<file path="config.mk">
export PLATFORM = asap7
export DESIGN_NAME = spi_slave_regif_flat
export DESIGN_NICKNAME = d
export VERILOG_FILES = /design/src/rtl/spi_slave_regif_pkg.sv /design/src/rtl/spi_slave_regif_if.sv /design/src/rtl/spi_sync_edge.sv /design/src/rtl/spi_slave_regif.sv /design/src/flat_wrapper.sv
export SDC_FILE = /design/constraint.sdc
export NUM_CORES = 1
export LEC_CHECK = 0
export BUFFER_PORTS_ARGS = -buffer_cell BUFx2_ASAP7_75t_R
export CAP_MARGIN = 20
export CORE_ASPECT_RATIO = 2
export CORE_UTILIZATION = 55
export CORNER = WC
export CTS_CLUSTER_DIAMETER = 10
export DETAILED_ROUTE_END_ITERATION = 6
export PLACE_DENSITY_LB_ADDON = 0.25
export RECOVER_POWER = 25
export REMOVE_ABC_BUFFERS = 1
export SLEW_MARGIN = 20
export SYNTH_ARGS = -nofsm -noshare
export SYNTH_HDL_FRONTEND = slang
export SYNTH_HIERARCHICAL = 1
export SYNTH_MINIMUM_KEEP_SIZE = 0
export SYNTH_SLANG_ARGS = --single-unit
</file>
<file path="constraint.sdc">
# times in ps, capacitances in fF
create_clock -name clk_100m -period 1420 [get_ports clk_100m]
set_clock_uncertainty 10 [all_clocks]
set_input_delay 71 -clock clk_100m [delete_from_list [all_inputs] [get_ports clk_100m]]
set_output_delay 71 -clock clk_100m [all_outputs]
set_load 1 [all_outputs]
</file>
<file path="src/rtl/spi_slave_regif_pkg.sv">
// rtl/spi_slave_regif_pkg.sv - shared frame constants, FSM state encoding and helpers for the SPI slave
package spi_slave_regif_pkg;

    localparam int SPI_FRAME_BITS = 48;
    localparam int SPI_HDR_BITS   = 16;
    localparam int SPI_DATA_BITS  = 32;

    localparam logic [14:0] SPI_ERR_CLR_ADDR = 15'h7FFF;

    typedef enum logic [2:0] {
        ST_IDLE   = 3'd0,
        ST_HDR    = 3'd1,
        ST_RDWAIT = 3'd2,
        ST_RDATA  = 3'd3,
        ST_WDATA  = 3'd4,
        ST_DONE   = 3'd5
    } spi_state_e;

    // Increment that sticks at all-ones instead of wrapping
    function automatic logic [15:0] sat_inc16(input logic [15:0] v);
        return (v == 16'hFFFF) ? v : v + 16'd1;
    endfunction

endpackage

</file>
<file path="src/rtl/spi_slave_regif_if.sv">
// rtl/spi_slave_regif_if.sv - register-side bus between the SPI slave and the register blocks
interface spi_slave_regif_if;
    import spi_slave_regif_pkg::*;

    logic [15:0]              addr;
    logic [SPI_DATA_BITS-1:0] data_mosi;
    logic                     data_mosi_rdy;
    logic                     rd_req;
    logic [SPI_DATA_BITS-1:0] rd_data;

    modport master (
        output addr,
        output data_mosi,
        output data_mosi_rdy,
        output rd_req,
        input  rd_data
    );

    modport slave (
        input  addr,
        input  data_mosi,
        input  data_mosi_rdy,
        input  rd_req,
        output rd_data
    );

endinterface

</file>
<file path="src/rtl/spi_sync_edge.sv">
// rtl/spi_sync_edge.sv - multi-flop synchronizer with rise/fall detection on the synchronized level
module spi_sync_edge #(
    parameter int   STAGES  = 2,
    parameter logic RST_VAL = 1'b0
) (
    input  logic clk,
    input  logic rst_n,
    input  logic din,
    output logic dout,
    output logic rise,
    output logic fall
);

    logic [STAGES-1:0] sync_q, sync_d;
    logic              prev_q, prev_d;

    // Shift the raw input through the chain; keep one delayed copy of the synchronized level
    always_comb begin
        sync_d = {sync_q[STAGES-2:0], din};
        prev_d = sync_q[STAGES-1];
    end

    // Synchronizer and edge-history registers
    always_ff @(posedge clk or negedge rst_n) begin
        if (!rst_n) begin
            sync_q <= {STAGES{RST_VAL}};
            prev_q <= RST_VAL;
        end else begin
            sync_q <= sync_d;
            prev_q <= prev_d;
        end
    end

    assign dout = sync_q[STAGES-1];
    assign rise = dout & ~prev_q;
    assign fall = ~dout & prev_q;

endmodule

</file>
<file path="src/rtl/spi_slave_regif.sv">
// rtl/spi_slave_regif.sv - SPI mode-0 slave turning 48-bit frames into register writes/reads (optional: SPI_ERR_CNT_EN)
module spi_slave_regif
    import spi_slave_regif_pkg::*;
#(
    parameter int SYNC_STAGES = 2,
    parameter int RD_LATENCY  = 1
) (
    input  logic                      clk_100m,
    input  logic                      rst_n_syn,
    input  logic                      spi_sclk,
    input  logic                      spi_cs_n,
    input  logic                      spi_mosi,
    output logic                      spi_miso,
    spi_slave_regif_if.master         bus,
    output logic [15:0]               spi_err_cnt
);

    logic sclk_lvl, sclk_rise, sclk_fall;
    logic cs_lvl, cs_rise, cs_fall;
    logic mosi_s, mosi_rise, mosi_fall;

    spi_sync_edge #(.STAGES(SYNC_STAGES), .RST_VAL(1'b0)) u_sync_sclk (
        .clk   (clk_100m),
        .rst_n (rst_n_syn),
        .din   (spi_sclk),
        .dout  (sclk_lvl),
        .rise  (sclk_rise),
        .fall  (sclk_fall)
    );

    spi_sync_edge #(.STAGES(SYNC_STAGES), .RST_VAL(1'b1)) u_sync_cs (
        .clk   (clk_100m),
        .rst_n (rst_n_syn),
        .din   (spi_cs_n),
        .dout  (cs_lvl),
        .rise  (cs_rise),
        .fall  (cs_fall)
    );

    spi_sync_edge #(.STAGES(SYNC_STAGES), .RST_VAL(1'b0)) u_sync_mosi (
        .clk   (clk_100m),
        .rst_n (rst_n_syn),
        .din   (spi_mosi),
        .dout  (mosi_s),
        .rise  (mosi_rise),
        .fall  (mosi_fall)
    );

    // Only edges of sclk/cs_n and the level of mosi drive the FSM
    logic unused_sync;
    assign unused_sync = ^{sclk_lvl, cs_lvl, mosi_rise, mosi_fall};

    spi_state_e                state_q, state_d;
    logic [4:0]                bit_cnt_q, bit_cnt_d;
    logic [30:0]               rx_q, rx_d;
    logic [30:0]               tx_q, tx_d;
    logic [1:0]                wait_q, wait_d;
    logic                      miso_q, miso_d;
    logic [15:0]               addr_q, addr_d;
    logic [SPI_DATA_BITS-1:0]  data_q, data_d;
    logic                      rdy_q, rdy_d;
    logic                      rd_req_q, rd_req_d;
    logic [SYNC_STAGES:0]      arm_q, arm_d;
    logic [31:0]               rx_shift;
    logic                      armed;
    logic                      abort;

    // The cs_n synchronizer resets high, so a low cs_n at reset release looks like a fall;
    // hold off frame starts until the chain holds real samples so such a frame is ignored
    assign armed = arm_q[SYNC_STAGES];
    assign rx_shift = {rx_q, mosi_s};

    // Frame sequencing: header collection, read fetch/shift-out, write collection, abort
    always_comb begin
        state_d   = state_q;
        bit_cnt_d = bit_cnt_q;
        rx_d      = rx_q;
        tx_d      = tx_q;
        wait_d    = wait_q;
        miso_d    = miso_q;
        addr_d    = addr_q;
        data_d    = data_q;
        rdy_d     = 1'b0;
        rd_req_d  = 1'b0;
        arm_d     = {arm_q[SYNC_STAGES-1:0], 1'b1};
        abort     = 1'b0;

        case (state_q)
            ST_IDLE: begin
                miso_d = 1'b0;
                if (cs_fall && armed) begin
                    bit_cnt_d = '0;
                    state_d   = ST_HDR;
                end
            end
            ST_HDR: begin
                if (cs_rise) begin
                    abort = 1'b1;
                end else if (sclk_rise) begin
                    rx_d = rx_shift[30:0];
                    if (bit_cnt_q == 5'(SPI_HDR_BITS - 1)) begin
                        addr_d    = {1'b0, rx_shift[14:0]};
                        bit_cnt_d = '0;
                        if (rx_shift[15]) begin
                            rd_req_d = 1'b1;
                            wait_d   = '0;
                            state_d  = ST_RDWAIT;
                        end else begin
                            state_d  = ST_WDATA;
                        end
                    end else begin
                        bit_cnt_d = bit_cnt_q + 5'd1;
                    end
                end
            end
            ST_RDWAIT: begin
                if (cs_rise) begin
                    abort = 1'b1;
                end else if (wait_q == 2'(RD_LATENCY)) begin
                    tx_d    = bus.rd_data[30:0];
                    miso_d  = bus.rd_data[31];
                    state_d = ST_RDATA;
                end else begin
                    wait_d = wait_q + 2'd1;
                end
            end
            ST_RDATA: begin
                if (cs_rise) begin
                    abort = 1'b1;
                end else begin
                    // The fall closing the header's last bit must not shift: bit 31 is already out
                    if (sclk_fall && (bit_cnt_q != '0)) begin
                        miso_d = tx_q[30];
                        tx_d   = {tx_q[29:0], 1'b0};
                    end
                    if (sclk_rise) begin
                        if (bit_cnt_q == 5'(SPI_DATA_BITS - 1)) begin
                            state_d = ST_DONE;
                        end
                        bit_cnt_d = bit_cnt_q + 5'd1;
                    end
                end
            end
            ST_WDATA: begin
                if (cs_rise) begin
                    abort = 1'b1;
                end else if (sclk_rise) begin
                    rx_d = rx_shift[30:0];
                    if (bit_cnt_q == 5'(SPI_DATA_BITS - 1)) begin
                        data_d  = rx_shift;
                        rdy_d   = 1'b1;
                        state_d = ST_DONE;
                    end else begin
                        bit_cnt_d = bit_cnt_q + 5'd1;
                    end
                end
            end
            ST_DONE: begin
                if (cs_rise) begin
                    miso_d  = 1'b0;
                    state_d = ST_IDLE;
                end
            end
            default: begin
                state_d = ST_IDLE;
            end
        endcase

        if (abort) begin
            miso_d  = 1'b0;
            state_d = ST_IDLE;
        end
    end

    // FSM, shift registers and register-bus outputs
    always_ff @(posedge clk_100m or negedge rst_n_syn) begin
        if (!rst_n_syn) begin
            state_q   <= ST_IDLE;
            bit_cnt_q <= '0;
            rx_q      <= '0;
            tx_q      <= '0;
            wait_q    <= '0;
            miso_q    <= 1'b0;
            addr_q    <= '0;
            data_q    <= '0;
            rdy_q     <= 1'b0;
            rd_req_q  <= 1'b0;
            arm_q     <= '0;
        end else begin
            state_q   <= state_d;
            bit_cnt_q <= bit_cnt_d;
            rx_q      <= rx_d;
            tx_q      <= tx_d;
            wait_q    <= wait_d;
            miso_q    <= miso_d;
            addr_q    <= addr_d;
            data_q    <= data_d;
            rdy_q     <= rdy_d;
            rd_req_q  <= rd_req_d;
            arm_q     <= arm_d;
        end
    end

`ifdef SPI_ERR_CNT_EN
    logic [15:0] err_cnt_q, err_cnt_d;
    logic        err_clr;

    assign err_clr = rdy_d & (addr_q[14:0] == SPI_ERR_CLR_ADDR);

    // Saturating aborted-frame count; a completed write to the clear address zeroes it
    always_comb begin
        err_cnt_d = err_cnt_q;
        if (err_clr) begin
            err_cnt_d = '0;
        end else if (abort) begin
            err_cnt_d = sat_inc16(err_cnt_q);
        end
    end

    // Error counter register
    always_ff @(posedge clk_100m or negedge rst_n_syn) begin
        if (!rst_n_syn) begin
            err_cnt_q <= '0;
        end else begin
            err_cnt_q <= err_cnt_d;
        end
    end

    assign spi_err_cnt = err_cnt_q;
`else
    assign spi_err_cnt = '0;
`endif

    assign spi_miso          = miso_q;
    assign bus.addr          = addr_q;
    assign bus.data_mosi     = data_q;
    assign bus.data_mosi_rdy = rdy_q;
    assign bus.rd_req        = rd_req_q;

endmodule

</file>
<file path="src/flat_wrapper.sv">
// flat-port wrapper written by rule: the top's interface ports become plain ports
module spi_slave_regif_flat import spi_slave_regif_pkg::*;
#(
    parameter int SYNC_STAGES = 2,
    parameter int RD_LATENCY  = 1
)
  (clk_100m, rst_n_syn, spi_sclk, spi_cs_n, spi_mosi, spi_miso, spi_err_cnt, bus_addr, bus_data_mosi, bus_data_mosi_rdy, bus_rd_req, bus_rd_data);
  spi_slave_regif_if bus_i ();
  input  logic clk_100m;
  input  logic rst_n_syn;
  input  logic spi_sclk;
  input  logic spi_cs_n;
  input  logic spi_mosi;
  output logic spi_miso;
  output logic [15:0] spi_err_cnt;
  output wire logic [$bits(bus_i.addr)-1:0] bus_addr;
  output wire logic [$bits(bus_i.data_mosi)-1:0] bus_data_mosi;
  output wire logic [$bits(bus_i.data_mosi_rdy)-1:0] bus_data_mosi_rdy;
  output wire logic [$bits(bus_i.rd_req)-1:0] bus_rd_req;
  input wire logic [$bits(bus_i.rd_data)-1:0] bus_rd_data;
  assign bus_addr = bus_i.addr;
  assign bus_data_mosi = bus_i.data_mosi;
  assign bus_data_mosi_rdy = bus_i.data_mosi_rdy;
  assign bus_rd_req = bus_i.rd_req;
  assign bus_i.rd_data = bus_rd_data;
  spi_slave_regif #(.SYNC_STAGES(SYNC_STAGES), .RD_LATENCY(RD_LATENCY)) u_core (.clk_100m(clk_100m), .rst_n_syn(rst_n_syn), .spi_sclk(spi_sclk), .spi_cs_n(spi_cs_n), .spi_mosi(spi_mosi), .spi_miso(spi_miso), .bus(bus_i), .spi_err_cnt(spi_err_cnt));
endmodule
</file>
==> impl_metrics.ini <==
[drt]
vias = 6251
postRouteAntennaNets = 0
viasPerCell = 6.18
drtIter0Drc = 126
drt_pre_antenna_iters = 4
routed_wl_mm = 1.72
route.detailed.drc = 0
wl_per_cell_um = 1.70

[power]
power.switching_mw = 0.118
ir_drop_mv = 1.40
swShare_pct = 36.4
powerDensity_mw_per_mm2 = 2820
p_comb_share_pct = 32.4
p_leak_nw = 1170
pwr-share-clk_pct = 26.0
power.internal_mw = 0.206
power_frac_seq_pct = 41.6

[cts]
cts_setup_buffers = 0
clock-sinks = 133
numCtsBuffers = 17
cts.path.max_buffers = 2
cts_tree = done
htree_levels = 4
root_buffer = BUFx4
path_clk_slew_ps = 21
clk_latency_ps = 123

[timing]
holdWs_ps = 5.90
fmaxAchievable_mhz = 1350
tns_ps = 0
min_period_ps = 743
fin_crit_sh_pct = 52.3
relSlewSlack_pct = -42.1
rsz0062_at_grt = no
finalMaxSlewViolations = 66
setup_violations = 0
worst_pin_slew_ps = 455
finalHoldViolCount = 0

[die]
die_h_um = 20.4
core_um2 = 166
row_count = 67
initial_core_util_pct = 56.2
die_w_um = 11.2
die-area_um2 = 229
num_io_pins = 104

[job]
cap_violations = 0

[global_route]
track_usage_pct = 9.46
overflow = 0
grt_max_degree = 66
grt_pass1_vias = 6028
grt_pass1_wl_mm = 2.80

[final_layout]
fill_cells = 870
drive_gt1_share_pct = 35.8
layout.nets = 901
area_growth_pct = 23.4
diodes = 0

[critical_path]
crit_path_max_fanout = 39
crit_slowest_cell = DFFASRHQNx1
required_ps = 1499
end_kind = flip-flop
crit_type = reg -> reg
worstPathCellList = INVx2 > OR3x1 > OR5x2 > INVx3 > BUFx2 > OA21x2
start_kind = flip-flop
arrival_ps = 822
max_stage_delay_ps = 175

[outcome]
status = finished, violations left
violations = max-slew violations

[yosys]
synth_area_um2 = 93.3
synth.avg_cell_area_um2 = 0.152
netlist_instances = 614
ys_warn_count = 36

[placed_design]
gp_congestion = 0.566
portBuffers = 86
hpwl_mm = 1.20

[worst_hold_path]
hold_path.class = in -> reg
-- cell type report --
class	count	area [µm²]	area share (%)
flip-flops and latches	133	50.4	43.8
multi-input cells	344	34.9	30.3
repair buffers	141	10.8	9.38
tie cells	151	6.60	5.73
clock buffers	22	4.13	3.58
well taps	134	3.91	3.39
inverters	76	3.51	3.05
clock inverters	10	0.846	0.734
-- layout by cell type (no fill, tap or decap), drive strengths merged --
cell / n
BUF: 163
TIEHI: 134
DFFASRHQN: 133
INV: 86
NAND2: 83
AOI21: 64
OA21: 51
AND2: 40
OA211: 33
AO21: 17
TIELO: 17
NOR2: 13
OR3: 7
AND4: 6
AO32: 5
AND3: 4
OR2: 4
OAI21: 3
OR4: 3
AOI211: 2
XNOR2: 2
OR5: 1
AND5: 1
NOR3: 1
AO221: 1
AO22: 1
OA31: 1
MAJ: 1
-- stage by stage --
stage                     area [µm²]  power [mW]  instances  setup WS (ps)  util [%]
after floorplan                 95.5       0.220        704            483         -
after global placement           106       0.233        930            711      64.0
after detailed placement         106       0.236        930            693      64.0
after CTS                        114       0.322       1002            688      68.7
after global routing             115       0.336       1011            664      69.4
final                            115       0.325       1011            677      69.4
-- metal layers --
layer | track usage, % | wire [µm] | up-vias
M5 | 3.52 | 61 | 0
M3 | 21.3 | 959 | 329
M2 | 18.5 | 558 | 3521
M7 | 0 | 0 | -
M6 | 0 | 0 | 0
M1 | - | - | 2329
M4 | 2.71 | 141 | 72
-- worst paths after layout --
check / startpoint / end / slack (ps) / depth (start not counted)
min in group asynchronous: rst_n_syn / u_core/tx_q[19] / 84 / 3
hold / removal: bus_rd_data[30] / u_core/tx_q[30] / 6 / 4
max in group asynchronous: rst_n_syn / u_core/u_sync_cs/prev_q / 973 / 4
setup reg to reg: u_core/state_q[1] / u_core/bus.data_mosi[6] / 677 / 6
setup / recovery: u_core/state_q[1] / u_core/bus.data_mosi[6] / 677 / 6
hold reg to reg: u_core/arm_q[0] / u_core/arm_q[1] / 53 / 1
-- repair_timing --
item                       CTS  global route
hold buffers                40             3
setup endpoints to repair    0             0
hold endpoints to repair    97             3
resized for setup            0             0
-- state kept, by name, indices dropped and copies added, names as in the netlist --
register                   flops
u_core/bit_cnt_q               5
u_core/arm_q                   3
u_core/u_sync_sclk/prev_q      1
u_core/wait_q                  2
u_core/u_sync_mosi/sync_q      2
u_core/bus.data_mosi_rdy       1
u_core/u_sync_cs/prev_q        1
u_core/tx_q                   31
u_core/bus.data_mosi          32
u_core/state_q                 3
u_core/spi_miso                1
u_core/rx_q                   31
u_core/bus.rd_req              1
u_core/bus.addr               15
u_core/u_sync_cs/sync_q        2
u_core/u_sync_sclk/sync_q      2
-- worst max-delay path: cells and delay by family, from the launching register on --
kind | cells | cell delay [ps]
compound gates | 1 | 62
buf+inv | 3 | 280
simple gates | 2 | 169
flops | 1 | 175
-- power by group through the flow --
stage	sequential (mW)	clock [mW]	combinational, mW
final	0.135	0.0846	0.105
after floorplan	0.132	0	0.0874
after global routing	0.137	0.0881	0.111
after CTS	0.135	0.0852	0.102
after detailed placement	0.137	0	0.0998
after global placement	0.136	0	0.0974
Note: power is estimated with default switching activity, not from simulation.
